**src/rtl/multicycle_sequencer_if.sv**
```systemverilog
`default_nettype none
// ============================================================================
// Module      : multicycle_sequencer_if
// Description : Control bundle between the RV32I multi-cycle sequencer and its
//               datapath / shared memory port.
//               master : sequencer side (drives control, receives status)
//               slave  : datapath side (drives status, receives control)
// Ports (signals):
//   opcode[6:0]     IR[6:0], stable from DECODE until the next FETCH
//   branch_taken    ALU compare result, valid in EXECUTE for BRANCH
//   mem_ack         memory completion, may coincide with mem_req
//   mem_req/mem_we  memory request / store qualifier
//   addr_sel        0 = PC, 1 = ALUOut register
//   ir_we/pc_we     IR / PC load strobes
//   pc_sel[1:0]     00 = PC+4, 01 = ALUOut, 10 = live ALU result
//   reg_we          register-file write strobe
//   wb_sel[1:0]     00 = ALUOut, 01 = memory data, 10 = old PC+4
//   alu_op[1:0]     00 = add, 01 = branch compare, 10 = funct-decoded
//   alu_src_a[1:0]  00 = rs1, 01 = old PC, 10 = zero
//   alu_src_b       0 = rs2, 1 = immediate
//   state[2:0]      current sequencer state (debug)
//   halted          illegal opcode seen
//   instret         retired-instruction count
// Revision    : 1.0 - initial release
// ============================================================================
interface multicycle_sequencer_if #(
    parameter int INSTRET_WIDTH = 32
);
    logic [6:0]               opcode;
    logic                     branch_taken;
    logic                     mem_ack;
    logic                     mem_req;
    logic                     mem_we;
    logic                     addr_sel;
    logic                     ir_we;
    logic                     pc_we;
    logic [1:0]               pc_sel;
    logic                     reg_we;
    logic [1:0]               wb_sel;
    logic [1:0]               alu_op;
    logic [1:0]               alu_src_a;
    logic                     alu_src_b;
    logic [2:0]               state;
    logic                     halted;
    logic [INSTRET_WIDTH-1:0] instret;

    modport master (
        input  opcode, branch_taken, mem_ack,
        output mem_req, mem_we, addr_sel, ir_we, pc_we, pc_sel, reg_we,
               wb_sel, alu_op, alu_src_a, alu_src_b, state, halted, instret
    );

    modport slave (
        output opcode, branch_taken, mem_ack,
        input  mem_req, mem_we, addr_sel, ir_we, pc_we, pc_sel, reg_we,
               wb_sel, alu_op, alu_src_a, alu_src_b, state, halted, instret
    );
endinterface
`default_nettype wire

```
**src/rtl/multicycle_sequencer.sv**
```systemverilog
`default_nettype none
// ============================================================================
// Module      : multicycle_sequencer
// Description : Multi-cycle FSM sequencing the RV32I datapath through
//               FETCH / DECODE / EXECUTE / MEM / WB, with a retired-instruction
//               counter. Funct fields are refined by the external ALU decoder.
// Ports:
//   clk     : rising-edge clock
//   nreset  : asynchronous active-low reset
//   bus     : multicycle_sequencer_if.master (control / status bundle)
// Revision    : 1.0 - initial release
// ============================================================================
module multicycle_sequencer #(
    parameter int INSTRET_WIDTH = 32
) (
    input  wire logic                 clk,
    input  wire logic                 nreset,
    multicycle_sequencer_if.master    bus
);

    typedef enum logic [2:0] {
        S_IDLE    = 3'd0,
        S_FETCH   = 3'd1,
        S_DECODE  = 3'd2,
        S_EXECUTE = 3'd3,
        S_MEM     = 3'd4,
        S_WB      = 3'd5,
        S_HALT    = 3'd7
    } state_t;

    localparam logic [6:0] c_OPC_LOAD   = 7'b0000011;
    localparam logic [6:0] c_OPC_STORE  = 7'b0100011;
    localparam logic [6:0] c_OPC_OP     = 7'b0110011;
    localparam logic [6:0] c_OPC_OPIMM  = 7'b0010011;
    localparam logic [6:0] c_OPC_BRANCH = 7'b1100011;
    localparam logic [6:0] c_OPC_JAL    = 7'b1101111;
    localparam logic [6:0] c_OPC_JALR   = 7'b1100111;
    localparam logic [6:0] c_OPC_LUI    = 7'b0110111;
    localparam logic [6:0] c_OPC_AUIPC  = 7'b0010111;

    localparam logic [INSTRET_WIDTH-1:0] c_INSTRET_ONE = {{(INSTRET_WIDTH-1){1'b0}}, 1'b1};

    state_t                   r_state;
    state_t                   w_next;
    logic [INSTRET_WIDTH-1:0] r_instret;
    logic                     w_retire;
    logic                     w_known;

    logic       w_mem_req, w_mem_we, w_addr_sel, w_ir_we, w_pc_we, w_reg_we, w_alu_src_b;
    logic [1:0] w_pc_sel, w_wb_sel, w_alu_op, w_alu_src_a;

    always_comb begin
        w_known = 1'b0;
        case (bus.opcode)
            c_OPC_LOAD, c_OPC_STORE, c_OPC_OP, c_OPC_OPIMM, c_OPC_BRANCH,
            c_OPC_JAL, c_OPC_JALR, c_OPC_LUI, c_OPC_AUIPC: w_known = 1'b1;
            default:                                       w_known = 1'b0;
        endcase
    end

    // State register. Reset is asynchronous so that every output (all decoded
    // from state) collapses to the IDLE values immediately, with no write
    // enable surviving into the reset window.
    always_ff @(posedge clk or negedge nreset) begin
        if (!nreset) begin
            r_state <= S_IDLE;
        end else begin
            r_state <= w_next;
        end
    end

    always_ff @(posedge clk or negedge nreset) begin
        if (!nreset) begin
            r_instret <= '0;
        end else if (w_retire) begin
            r_instret <= r_instret + c_INSTRET_ONE;
        end
    end

    always_comb begin
        w_next      = r_state;
        w_retire    = 1'b0;
        w_mem_req   = 1'b0;
        w_mem_we    = 1'b0;
        w_addr_sel  = 1'b0;
        w_ir_we     = 1'b0;
        w_pc_we     = 1'b0;
        w_pc_sel    = 2'b00;
        w_reg_we    = 1'b0;
        w_wb_sel    = 2'b00;
        w_alu_op    = 2'b00;
        w_alu_src_a = 2'b00;
        w_alu_src_b = 1'b0;

        case (r_state)
            S_IDLE: begin
                w_next = S_FETCH;
            end
            S_FETCH: begin
                w_mem_req = 1'b1;
                if (bus.mem_ack) begin
                    w_ir_we = 1'b1;
                    w_pc_we = 1'b1;
                    w_next  = S_DECODE;
                end
            end
            S_DECODE: begin
                // ALUOut <= PC_old + imm, the branch/JAL target used in EXECUTE
                w_alu_src_a = 2'b01;
                w_alu_src_b = 1'b1;
                w_next      = w_known ? S_EXECUTE : S_HALT;
            end
            S_EXECUTE: begin
                case (bus.opcode)
                    c_OPC_OP: begin
                        w_alu_op = 2'b10;
                        w_next   = S_WB;
                    end
                    c_OPC_OPIMM: begin
                        w_alu_op    = 2'b10;
                        w_alu_src_b = 1'b1;
                        w_next      = S_WB;
                    end
                    c_OPC_LOAD, c_OPC_STORE: begin
                        w_alu_src_b = 1'b1;
                        w_next      = S_MEM;
                    end
                    c_OPC_BRANCH: begin
                        w_alu_op = 2'b01;
                        w_pc_we  = bus.branch_taken;
                        w_pc_sel = 2'b01;
                        w_next   = S_FETCH;
                        w_retire = 1'b1;
                    end
                    c_OPC_JAL: begin
                        w_pc_we  = 1'b1;
                        w_pc_sel = 2'b01;
                        w_next   = S_WB;
                    end
                    c_OPC_JALR: begin
                        w_alu_src_b = 1'b1;
                        w_pc_we     = 1'b1;
                        w_pc_sel    = 2'b10;
                        w_next      = S_WB;
                    end
                    c_OPC_LUI: begin
                        w_alu_src_a = 2'b10;
                        w_alu_src_b = 1'b1;
                        w_next      = S_WB;
                    end
                    c_OPC_AUIPC: begin
                        w_alu_src_a = 2'b01;
                        w_alu_src_b = 1'b1;
                        w_next      = S_WB;
                    end
                    // IR is stable since DECODE, so this only triggers if the
                    // datapath breaks that contract; treat it as illegal.
                    default: w_next = S_HALT;
                endcase
            end
            S_MEM: begin
                w_mem_req  = 1'b1;
                w_addr_sel = 1'b1;
                w_mem_we   = (bus.opcode == c_OPC_STORE);
                if (bus.mem_ack) begin
                    if (bus.opcode == c_OPC_STORE) begin
                        w_next   = S_FETCH;
                        w_retire = 1'b1;
                    end else begin
                        w_next = S_WB;
                    end
                end
            end
            S_WB: begin
                w_reg_we = 1'b1;
                if (bus.opcode == c_OPC_LOAD) begin
                    w_wb_sel = 2'b01;
                end else if (bus.opcode == c_OPC_JAL || bus.opcode == c_OPC_JALR) begin
                    w_wb_sel = 2'b10;
                end
                w_next   = S_FETCH;
                w_retire = 1'b1;
            end
            S_HALT: begin
                w_next = S_HALT;
            end
            default: begin
                w_next = S_IDLE;
            end
        endcase
    end

    assign bus.mem_req   = w_mem_req;
    assign bus.mem_we    = w_mem_we;
    assign bus.addr_sel  = w_addr_sel;
    assign bus.ir_we     = w_ir_we;
    assign bus.pc_we     = w_pc_we;
    assign bus.pc_sel    = w_pc_sel;
    assign bus.reg_we    = w_reg_we;
    assign bus.wb_sel    = w_wb_sel;
    assign bus.alu_op    = w_alu_op;
    assign bus.alu_src_a = w_alu_src_a;
    assign bus.alu_src_b = w_alu_src_b;
    assign bus.state     = r_state;
    assign bus.halted    = (r_state == S_HALT);
    assign bus.instret   = r_instret;

endmodule
`default_nettype wire

```
**src/flat_wrapper.sv**
```systemverilog
// flat-port wrapper written by rule: the top's interface ports become plain ports
module multicycle_sequencer_flat 
#(
    parameter int INSTRET_WIDTH = 32
)
  (clk, nreset, bus_opcode, bus_branch_taken, bus_mem_ack, bus_mem_req, bus_mem_we, bus_addr_sel, bus_ir_we, bus_pc_we, bus_pc_sel, bus_reg_we, bus_wb_sel, bus_alu_op, bus_alu_src_a, bus_alu_src_b, bus_state, bus_halted, bus_instret);
  multicycle_sequencer_if #(.INSTRET_WIDTH(INSTRET_WIDTH)) bus_i ();
  input  wire logic clk;
  input  wire logic nreset;
  input wire logic [$bits(bus_i.opcode)-1:0] bus_opcode;
  input wire logic [$bits(bus_i.branch_taken)-1:0] bus_branch_taken;
  input wire logic [$bits(bus_i.mem_ack)-1:0] bus_mem_ack;
  output wire logic [$bits(bus_i.mem_req)-1:0] bus_mem_req;
  output wire logic [$bits(bus_i.mem_we)-1:0] bus_mem_we;
  output wire logic [$bits(bus_i.addr_sel)-1:0] bus_addr_sel;
  output wire logic [$bits(bus_i.ir_we)-1:0] bus_ir_we;
  output wire logic [$bits(bus_i.pc_we)-1:0] bus_pc_we;
  output wire logic [$bits(bus_i.pc_sel)-1:0] bus_pc_sel;
  output wire logic [$bits(bus_i.reg_we)-1:0] bus_reg_we;
  output wire logic [$bits(bus_i.wb_sel)-1:0] bus_wb_sel;
  output wire logic [$bits(bus_i.alu_op)-1:0] bus_alu_op;
  output wire logic [$bits(bus_i.alu_src_a)-1:0] bus_alu_src_a;
  output wire logic [$bits(bus_i.alu_src_b)-1:0] bus_alu_src_b;
  output wire logic [$bits(bus_i.state)-1:0] bus_state;
  output wire logic [$bits(bus_i.halted)-1:0] bus_halted;
  output wire logic [$bits(bus_i.instret)-1:0] bus_instret;
  assign bus_i.opcode = bus_opcode;
  assign bus_i.branch_taken = bus_branch_taken;
  assign bus_i.mem_ack = bus_mem_ack;
  assign bus_mem_req = bus_i.mem_req;
  assign bus_mem_we = bus_i.mem_we;
  assign bus_addr_sel = bus_i.addr_sel;
  assign bus_ir_we = bus_i.ir_we;
  assign bus_pc_we = bus_i.pc_we;
  assign bus_pc_sel = bus_i.pc_sel;
  assign bus_reg_we = bus_i.reg_we;
  assign bus_wb_sel = bus_i.wb_sel;
  assign bus_alu_op = bus_i.alu_op;
  assign bus_alu_src_a = bus_i.alu_src_a;
  assign bus_alu_src_b = bus_i.alu_src_b;
  assign bus_state = bus_i.state;
  assign bus_halted = bus_i.halted;
  assign bus_instret = bus_i.instret;
  multicycle_sequencer #(.INSTRET_WIDTH(INSTRET_WIDTH)) u_core (.clk(clk), .nreset(nreset), .bus(bus_i));
endmodule
```
**config.mk**
```make
export PLATFORM = ihp-sg13g2
export DESIGN_NAME = multicycle_sequencer_flat
export DESIGN_NICKNAME = d
export VERILOG_FILES = /design/src/rtl/multicycle_sequencer_if.sv /design/src/rtl/multicycle_sequencer.sv /design/src/flat_wrapper.sv
export SDC_FILE = /design/constraint.sdc
export NUM_CORES = 1
export LEC_CHECK = 0
export ABC_CLOCK_PERIOD_IN_PS = 3100
export BUFFER_PORTS_ARGS = -buffer_cell sg13g2_buf_2
export CAP_MARGIN = 40
export CORE_MARGIN = 22
export CORE_UTILIZATION = 40
export CTS_BUF_LIST = sg13g2_buf_8
export DETAILED_ROUTE_END_ITERATION = 10
export GPL_ROUTABILITY_DRIVEN = 0
export HOLD_SLACK_MARGIN = 0.02
export SYNTH_ARGS = -nofsm -noshare
export SYNTH_HDL_FRONTEND = slang
export SYNTH_SLANG_ARGS = --single-unit
```
**constraint.sdc**
```tcl
create_clock -name clk -period 3.1 [get_ports clk]
set_input_delay 0.31 -clock clk [delete_from_list [all_inputs] [get_ports clk]]
set_output_delay 0.31 -clock clk [all_outputs]
set_load 0.03 [all_outputs]
```
==> impl_metrics.json, run 1 <==
{
  "run_status": "finished clean",
  "totalNegativeSetupSlack_ns": 0,
  "coreArea_um2": 8361,
  "ys.flop_type": "dfrbpq_1",
  "worstSetupPathType": "flip-flop to flip-flop",
  "cts_hold_buf": 0,
  "drv.max_cap_violation_count": 0,
  "period_needed_ns": 1.728,
  "rr_worst_depth": 10,
  "wl_metal4_um": 33,
  "fmax_mhz": 578.9,
  "period_share": 0.5573,
  "cts_buffers": 9,
  "hold_depth": 1,
  "fp-row-count": 24,
  "drc_errors": 0,
  "fp.dieW_um": 136.3,
  "holdWs_ns": 0.2756,
  "path_clk_slew_ns": 0.03,
  "r2r_start": "u_core.bus.state[2]$_DFFE_PN0P_",
  "overflow": 0,
  "n_antenna_cell": 0,
  "worstPathMaxFanout": 8,
  "start_kind": "flip-flop",
  "grt.total_usage": 0.04876,
  "grt_pass1_vias": 1513,
  "wl_metal3_um": 2854,
  "syn_area_um2": 3407,
  "slew_violations": 0,
  "wire_per_inst_um": 22.94,
  "final_cell_mix": "buf_2, dfrbpq_1, xnor2_1",
  "die_y_um": 136.3,
  "cts_max_path_buffers": 2,
  "cts_resized": 0,
  "holdCritStartpoint": "u_core.bus.instret[31]$_DFFE_PN0P_",
  "metal2Wirelength_um": 3352,
  "leakage_uw": 0.2830,
  "hold_viol": 0,
  "ios": 62,
  "drive_gt1_frac": 0.2794,
  "drv_fanout": 0,
  "setup_viol": 0,
  "nNetsFinal": 280,
  "critPathCaptureType": "flip-flop",
  "synth_nets": 203,
  "h-tree-depth": 3,
  "required_ns": 3.15,
  "irDropWorstVdd_mv": 3.283,
  "area_growth_pct": 22.74,
  "cts_setup_buffers": 0,
  "cp.arrival_ns": 1.77,
  "powerDensity_nw_per_um2": 339.5,
  "portBuffers": 61,
  "antenna_found_initial": 0,
  "tritoncts": "built",
  "drt_iter0_drc": 67,
  "fill_cells": 495,
  "hold_path.class": "flip-flop to flip-flop",
  "synth-seq-cells": 35,
  "grt_max_degree": 9,
  "clock-sinks": 35,
  "start_util": 0.4076,
  "rsz0062_at_grt": "no",
  "yosysSeqAreaShare": 0.5032,
  "relSlewSlack": 0.8962,
  "avgSynthCellArea_um2": 17.75,
  "syn_inst": 192,
  "finClkSkew_ns": 0.001783,
  "num_tap_cells": 0,
  "synthDistinctLibCells": 30,
  "clkLatencyLatePin_ns": 0.17,
  "grt_first_pass_wirelength_um": 9460,
  "yosys_warnings": 1,
  "dr.pass1.iters": 4,
  "hpwlAfterDp_um": 5084,
  "r2r_end": "u_core.bus.instret[30]$_DFFE_PN0P_",
  "layout_commonest_cell": "buf_2",
  "worst_pin_slew_ns": 0.2602,
  "ant_nets": 0,
  "drt_wl_total_um": 6240,
  "r2r_slack_ns": 1.37,
  "vias": 1478,
  "dieArea_um2": 18580,
  "holdPathEnd": "u_core.bus.instret[31]$_DFFE_PN0P_",
  "cts_root_buf": "buf_8",
  "vias_per_cell": 5.434
}
[where the power goes]
part           switching [uW]  internal (uW)
sequential               40.2            691
combinational             212            140
clock                     120            217
total                     372           1050
[flip-flops by register name, indices dropped and copies added (netlist names)]
register / count
u_core.bus.instret: 32
u_core.bus.state: 3
[metal layers]
| metal | share of wire | track usage | up-vias |
|---|---|---|---|
| Metal3 | 0.46 | 0.08201 | 10 |
| Metal2 | 0.54 | 0.1172 | 629 |
| Metal4 | 0.0053 | 0 | 0 |
| Metal1 | - | - | 839 |
| Metal5 | 0 | 0 | - |
[worst max-delay path, cell delays in order (launching register included)]
cell and delay, ns:
dfrbpq_1 0.21, buf_1 0.14, nor2b_2 0.12, nand2_1 0.09, nand2b_2 0.16, a21oi_2 0.12, buf_1 0.15, buf_1 0.17
buf_1 0.18, nand4_1 0.15, xnor2_1 0.11
[worst max path at each step]
stage                                         start                                  to  slack, ns
detailed placement                    bus_opcode[4]  u_core.bus.instret[30]$_DFFE_PN0P_       1.23
global placement                      bus_opcode[4]  u_core.bus.instret[30]$_DFFE_PN0P_       1.27
CTS                 u_core.bus.state[2]$_DFFE_PN0P_  u_core.bus.instret[30]$_DFFE_PN0P_       1.38
floorplan           u_core.bus.state[1]$_DFFE_PN0P_                       bus_alu_src_b       1.60
finish              u_core.bus.state[2]$_DFFE_PN0P_  u_core.bus.instret[30]$_DFFE_PN0P_       1.37
global route        u_core.bus.state[2]$_DFFE_PN0P_  u_core.bus.instret[29]$_DFFE_PN0P_       1.26
[metrics by stage]
step / utilization / power, uW / worst slack, ns / area (um2) / instances
after floorplan: - / 983.5 / 1.599 / 3407 / 192
after global placement: 0.4716 / 1094 / 1.273 / 3943 / 258
after detailed placement: 0.4716 / 1094 / 1.234 / 3943 / 258
after CTS: 0.5002 / 1437 / 1.378 / 4182 / 272
after global routing: 0.5002 / 1486 / 1.256 / 4182 / 272
final: 0.5002 / 1420 / 1.372 / 4182 / 272
[synthesized netlist by cell type (3+ instances only)]
cell	n	share of area
dfrbpq_1	35	0.50
xnor2_1	29	0.12
nand2_1	17	0.036
nand3_1	14	0.037
and2_1	10	0.027
nand4_1	10	0.032
nand2b_1	9	0.024
inv_1	8	0.013
nor2_1	8	0.017
o21ai_1	8	0.021
a21oi_1	4	0.011
and4_1	4	0.017
and3_1	3	0.011
buf_2	3	0.0080
buf_8	3	0.021
nor4_1	3	0.0096
or2_1	3	0.0080
xor2_1	3	0.013
[cell families (layout without fill, tap and decap cells)]
logic type / after synthesis / after routing / synth area share
XOR/XNOR: 32 / 32 / 0.1363
flip-flops: 35 / 35 / 0.5032
AO/OA/AOI/OAI: 16 / 16 / 0.04738
buffers and inverters: 15 / 95 / 0.04366
AND/OR/NAND/NOR: 94 / 94 / 0.2694
[final cells by class]
cell class	instances	area (um2)	area share
inverters	8	43.55	0.01041
clock buffers	9	212.3	0.05076
repair buffers	73	640.5	0.1531
flip-flops and latches	35	1715	0.4100
clock inverters	5	27.22	0.006508
multi-input cells	142	1544	0.3692
No activity file was read; power rests on OpenSTA's default activity.
==> run 2: changes to the inputs <==
Settings changed: ABC_CLOCK_PERIOD_IN_PS 3100 to 1800.
Clock period 3.1 ns to 1.8 ns, I/O delays scaled along.
==> run 2 against run 1 <==
Total power up 72%. Worst setup slack worse by 1.0 ns. Clock-buffer cell count unchanged. Critical path depth is 4 lower. Global-route usage barely moved. Final cell count is 0.74% higher. First-iteration DRC count decreased by 9.0%. Worst hold slack lost 0.052 ns. Via count stayed put. Critical endpoint is now bus_alu_src_a[0].
==> impl_metrics.json, run 2 (synthesized netlist as in run 1, its figures left out) <==
{
  "run_status": "finished clean",
  "layout_commonest_cell": "buf_2",
  "fmax_mhz": 682.2,
  "p_clk_frac": 0.237,
  "finClkSkew_ns": 0.002336,
  "fill_cells": 511,
  "die_y_um": 136.3,
  "drc_errors": 0,
  "start_util": 0.4076,
  "drt_wl_total_um": 6324,
  "path_clk_slew_ns": 0.02,
  "clkLatencyLatePin_ns": 0.17,
  "pwr-share-comb": 0.242,
  "grt_pass1_vias": 1500,
  "n_antenna_cell": 0,
  "clock-sinks": 35,
  "drv_fanout": 0,
  "cts_max_path_buffers": 2,
  "antenna_found_initial": 0,
  "hold_viol": 0,
  "fp-row-count": 24,
  "metal2Wirelength_um": 3387,
  "placed_cell_area_um2": 3957,
  "power.total_uw": 2446,
  "critPathCaptureType": "output port",
  "worstSetupPathType": "flip-flop to output port",
  "grt_max_degree": 9,
  "dieArea_um2": 18580,
  "cp.arrival_ns": 1.29,
  "vias_per_cell": 5.394,
  "place_inst": 260,
  "grt_first_pass_wirelength_um": 9612,
  "highest_layer": "Metal4",
  "period_share": 0.8143,
  "area_growth_pct": 23.16,
  "path_cells": "nor2b_2 > nand3_1 > nor4_1 > inv_1 > o21ai_1 > buf_2",
  "ios": 62,
  "worstPathMaxFanout": 6,
  "cts_resized": 0,
  "slowest_delay_ns": 0.27,
  "power.net_switching_uw": 641.2,
  "worst_pin_slew_ns": 0.2560,
  "powerDensity_nw_per_um2": 582.9,
  "hold_path.class": "input pin to asynchronous set/reset pin",
  "grt.total_usage": 0.04893,
  "cts_hold_buf": 0,
  "tritoncts": "built",
  "cts_buffers": 9,
  "wl_metal4_um": 39,
  "power_frac_seq": 0.520,
  "internal-power_uw": 1805,
  "required_ns": 1.62,
  "holdWs_ns": 0.2232,
  "drv.max_cap_violation_count": 0,
  "stdcell_area_um2": 4197,
  "cts_setup_buffers": 0,
  "num_tap_cells": 0,
  "setup_viol": 0,
  "largest_reg_flops": 32,
  "rsz0062_at_grt": "no",
  "wl_metal3_um": 2897,
  "final_cell_mix": "buf_2, dfrbpq_1, xnor2_1",
  "ant_nets": 0,
  "vias": 1478,
  "critPathSlowestCell": "nor4_1",
  "start_kind": "flip-flop",
  "dr.pass1.iters": 4,
  "overflow": 0,
  "period_needed_ns": 1.466,
  "drive_gt1_frac": 0.2774,
  "irDropWorstVdd_mv": 5.705,
  "totalNegativeSetupSlack_ns": 0,
  "cts_root_buf": "buf_8",
  "fp.dieW_um": 136.3,
  "coreArea_um2": 8361,
  "portBuffers": 61,
  "drt_iter0_drc": 61,
  "nNetsFinal": 282,
  "leakage_uw": 0.2784,
  "h-tree-depth": 3,
  "wire_per_inst_um": 23.08,
  "relSlewSlack": 0.8979,
  "finalNonFillerCells": 274,
  "hpwlAfterDp_um": 5207,
  "switching_share": 0.2621,
  "slew_violations": 0
}
run 2: cell types whose count changed in the layout (fill, tap and decap cells not counted):
cell	previous run	this run
buf_1	12	14
run 2: critical path, delay by kind of cell, from the launching register on:
| family | cells | cell delay [ns] |
|---|---|---|
| and+or+nand+nor | 3 | 0.59 |
| DFF | 1 | 0.23 |
| buffers and inverters | 2 | 0.20 |
| AOI/OAI and AO/OA | 1 | 0.09 |
run 2: worst paths after layout:
kind | startpoint | to | cells after the start | slack [ns]
worst min register to register | u_core.bus.instret[31]$_DFFE_PN0P_ | u_core.bus.instret[31]$_DFFE_PN0P_ | 1 | 0.28
worst min-delay path | nreset | u_core.bus.instret[6]$_DFFE_PN0P_ | 1 | 0.22
min in group clk | u_core.bus.instret[31]$_DFFE_PN0P_ | u_core.bus.instret[31]$_DFFE_PN0P_ | 1 | 0.28
worst max register to register | u_core.bus.state[1]$_DFFE_PN0P_ | u_core.bus.instret[12]$_DFFE_PN0P_ | 7 | 0.38
max in group asynchronous | nreset | u_core.bus.instret[25]$_DFFE_PN0P_ | 3 | 1.08
worst max-delay path | u_core.bus.state[1]$_DFFE_PN0P_ | bus_alu_src_a[0] | 6 | 0.33
run 2: layer usage:
| layer | up-vias | global-route usage |
|---|---|---|
| Metal5 | - | 0 |
| Metal4 | 0 | 0.0005234 |
| Metal3 | 8 | 0.08319 |
| Metal2 | 625 | 0.1159 |
| Metal1 | 845 | - |
run 2: layout make-up:
type	instances	area, um2	share of cell area
Inverter	8	43.55	0.01038
Clock buffer	9	212.3	0.05058
Multi-Input combinational cell	142	1544	0.3679
Timing Repair Buffer	75	655.0	0.1561
Sequential cell	35	1715	0.4086
Clock inverter	5	27.22	0.006485
run 2: metrics by stage:
step	setup WS, ns	utilization
final	0.3342	0.5020
after global routing	0.1588	0.5020
after CTS	0.2980	0.5020
after detailed placement	0.3105	0.4733
after global placement	0.3653	0.4733
after floorplan	0.4288	-
run 2: power by group through the flow:
stage / registers [uW] / clock network, uW / logic, uW
finish: 1270 / 581 / 593
global route: 1280 / 623 / 644
floorplan: 1340 / 0 / 352
global placement: 1280 / 0 / 601
CTS: 1270 / 595 / 600
detailed placement: 1280 / 0 / 600
==> run 3: changes to the inputs <==
Settings changed: ABC_CLOCK_PERIOD_IN_PS 1800 to 1400.
Clock period 1.8 ns to 1.4 ns, I/O delays scaled along.
==> run 3 against run 2 <==
Register-to-register slack got worse by 0.25 ns. Non-clock buffer count rose by 7. Critical path depth did not move. Clock-buffer cell count did not move. Die area did not move. Critical endpoint unchanged.
==> impl_metrics.json, run 3 (synthesized netlist as in run 1, its figures left out) <==
{
  "coreArea_um2": 8361,
  "hpwlAfterDp_um": 5355,
  "stdcell_area_um2": 4260,
  "n_antenna_cell": 0,
  "vias_per_cell": 5.302,
  "vias": 1490,
  "start_util": 0.4076,
  "hold_path.class": "input pin to asynchronous set/reset pin",
  "cts_root_buf": "buf_8",
  "fp.dieW_um": 136.3,
  "cts_setup_buffers": 0,
  "fill_cells": 494,
  "worst_pin_slew_ns": 0.2090,
  "grt_max_degree": 9,
  "area_growth_pct": 25.03,
  "cts_buffers": 9,
  "num_tap_cells": 0,
  "drt_iter0_drc": 107,
  "dieArea_um2": 18580,
  "period_share": 0.9353,
  "hold_viol": 0,
  "final_cell_mix": "buf_2, dfrbpq_1, xnor2_1",
  "setup_viol": 0,
  "irDropWorstVdd_mv": 8.992,
  "layout_commonest_cell": "buf_2",
  "drc_errors": 0,
  "clkLatencyLatePin_ns": 0.17,
  "fmax_mhz": 763.7,
  "run_status": "finished clean",
  "largest_reg_flops": 32,
  "finClkSkew_ns": 0.002929,
  "drv_fanout": 0,
  "clock-sinks": 35,
  "worstSetupPathType": "flip-flop to output port",
  "tritoncts": "built",
  "critPathCaptureType": "output port",
  "h-tree-depth": 3,
  "wire_per_inst_um": 23.48,
  "grt_pass1_vias": 1590,
  "cp.arrival_ns": 1.17,
  "nNetsFinal": 289,
  "drt_wl_total_um": 6598,
  "ant_nets": 0,
  "antenna_found_initial": 0,
  "cts_max_path_buffers": 2,
  "place_inst": 267,
  "grt_first_pass_wirelength_um": 10270,
  "period_needed_ns": 1.309,
  "worstPathMaxFanout": 7,
  "drive_gt1_frac": 0.2776,
  "grt.total_usage": 0.05224,
  "portBuffers": 61,
  "slew_violations": 0,
  "holdWs_ns": 0.1858,
  "dr.pass1.iters": 4,
  "leakage_uw": 0.2782,
  "die_y_um": 136.3,
  "drv.max_cap_violation_count": 0,
  "powerDensity_nw_per_um2": 741.8,
  "relSlewSlack": 0.9167,
  "required_ns": 1.26,
  "finalNonFillerCells": 281,
  "path_clk_slew_ns": 0.03,
  "placed_cell_area_um2": 4010,
  "ios": 62,
  "fp-row-count": 24,
  "overflow": 0,
  "start_kind": "flip-flop"
}
## run 3: per-stage QoR
step           setup slack [ns]  total power [uW]  utilization  TNS (ns)
2_1_floorplan           0.06414              2178            -         0
3_3_place_gp            0.04486              2426       0.4796         0
3_5_place_dp           0.002862              2431       0.4796         0
4_1_cts                0.009156              3190       0.5082         0
5_1_grt                -0.04481              3302       0.5095  -0.07033
6_report                0.09065              3160       0.5095         0
## run 3: repair_timing
action,CTS,global route
resized for setup,0,1
endpoints found under the hold margin,0,0
hold buffers,0,0
endpoints found under the setup margin,0,3
## run 3: per-layer routing
layer / vias to the layer above / part of all wire / track usage / wire length, um
Metal5: - / 0 / 0 / 0
Metal4: 0 / 0.0032 / 0 / 21
Metal3: 5 / 0.45 / 0.08417 / 2938
Metal2: 628 / 0.55 / 0.1306 / 3638
Metal1: 857 / - / - / -
## run 3: power breakdown
part / switching (uW) / internal, uW
registers: 98.4 / 1530
clock network: 270 / 481
logic: 466 / 315
total: 834 / 2330
## run 3: final timing paths
check,startpoint,end,slack (ns),cells after the start
worst max-delay path,u_core.bus.state[2]$_DFFE_PN0P_,bus_alu_src_a[0],0.09,6
worst min-delay path,nreset,u_core.bus.instret[9]$_DFFE_PN0P_,0.19,1
worst max register to register,u_core.bus.state[2]$_DFFE_PN0P_,u_core.bus.instret[26]$_DFFE_PN0P_,0.13,6
worst min register to register,u_core.bus.instret[31]$_DFFE_PN0P_,u_core.bus.instret[31]$_DFFE_PN0P_,0.28,1
max in group asynchronous,nreset,u_core.bus.instret[23]$_DFFE_PN0P_,0.82,3
min in group clk,bus_mem_ack,u_core.bus.state[0]$_DFFE_PN0P_,0.24,3
## run 3: layout make-up
type	count	area (um2)	share of cell area
Sequential cell	35	1715	0.4025
Timing Repair Buffer	82	707.6	0.1661
Inverter	8	43.55	0.01022
Multi-Input combinational cell	142	1555	0.3650
Clock buffer	9	212.3	0.04983
Clock inverter	5	27.22	0.006388
## run 3: critical path, stage by stage, from the launching register on
cell      delay [ns]
dfrbpq_1        0.22
nor2b_2         0.12
nand3_1         0.18
nor4_2          0.19
inv_1           0.07
o21ai_1         0.09
buf_2           0.13
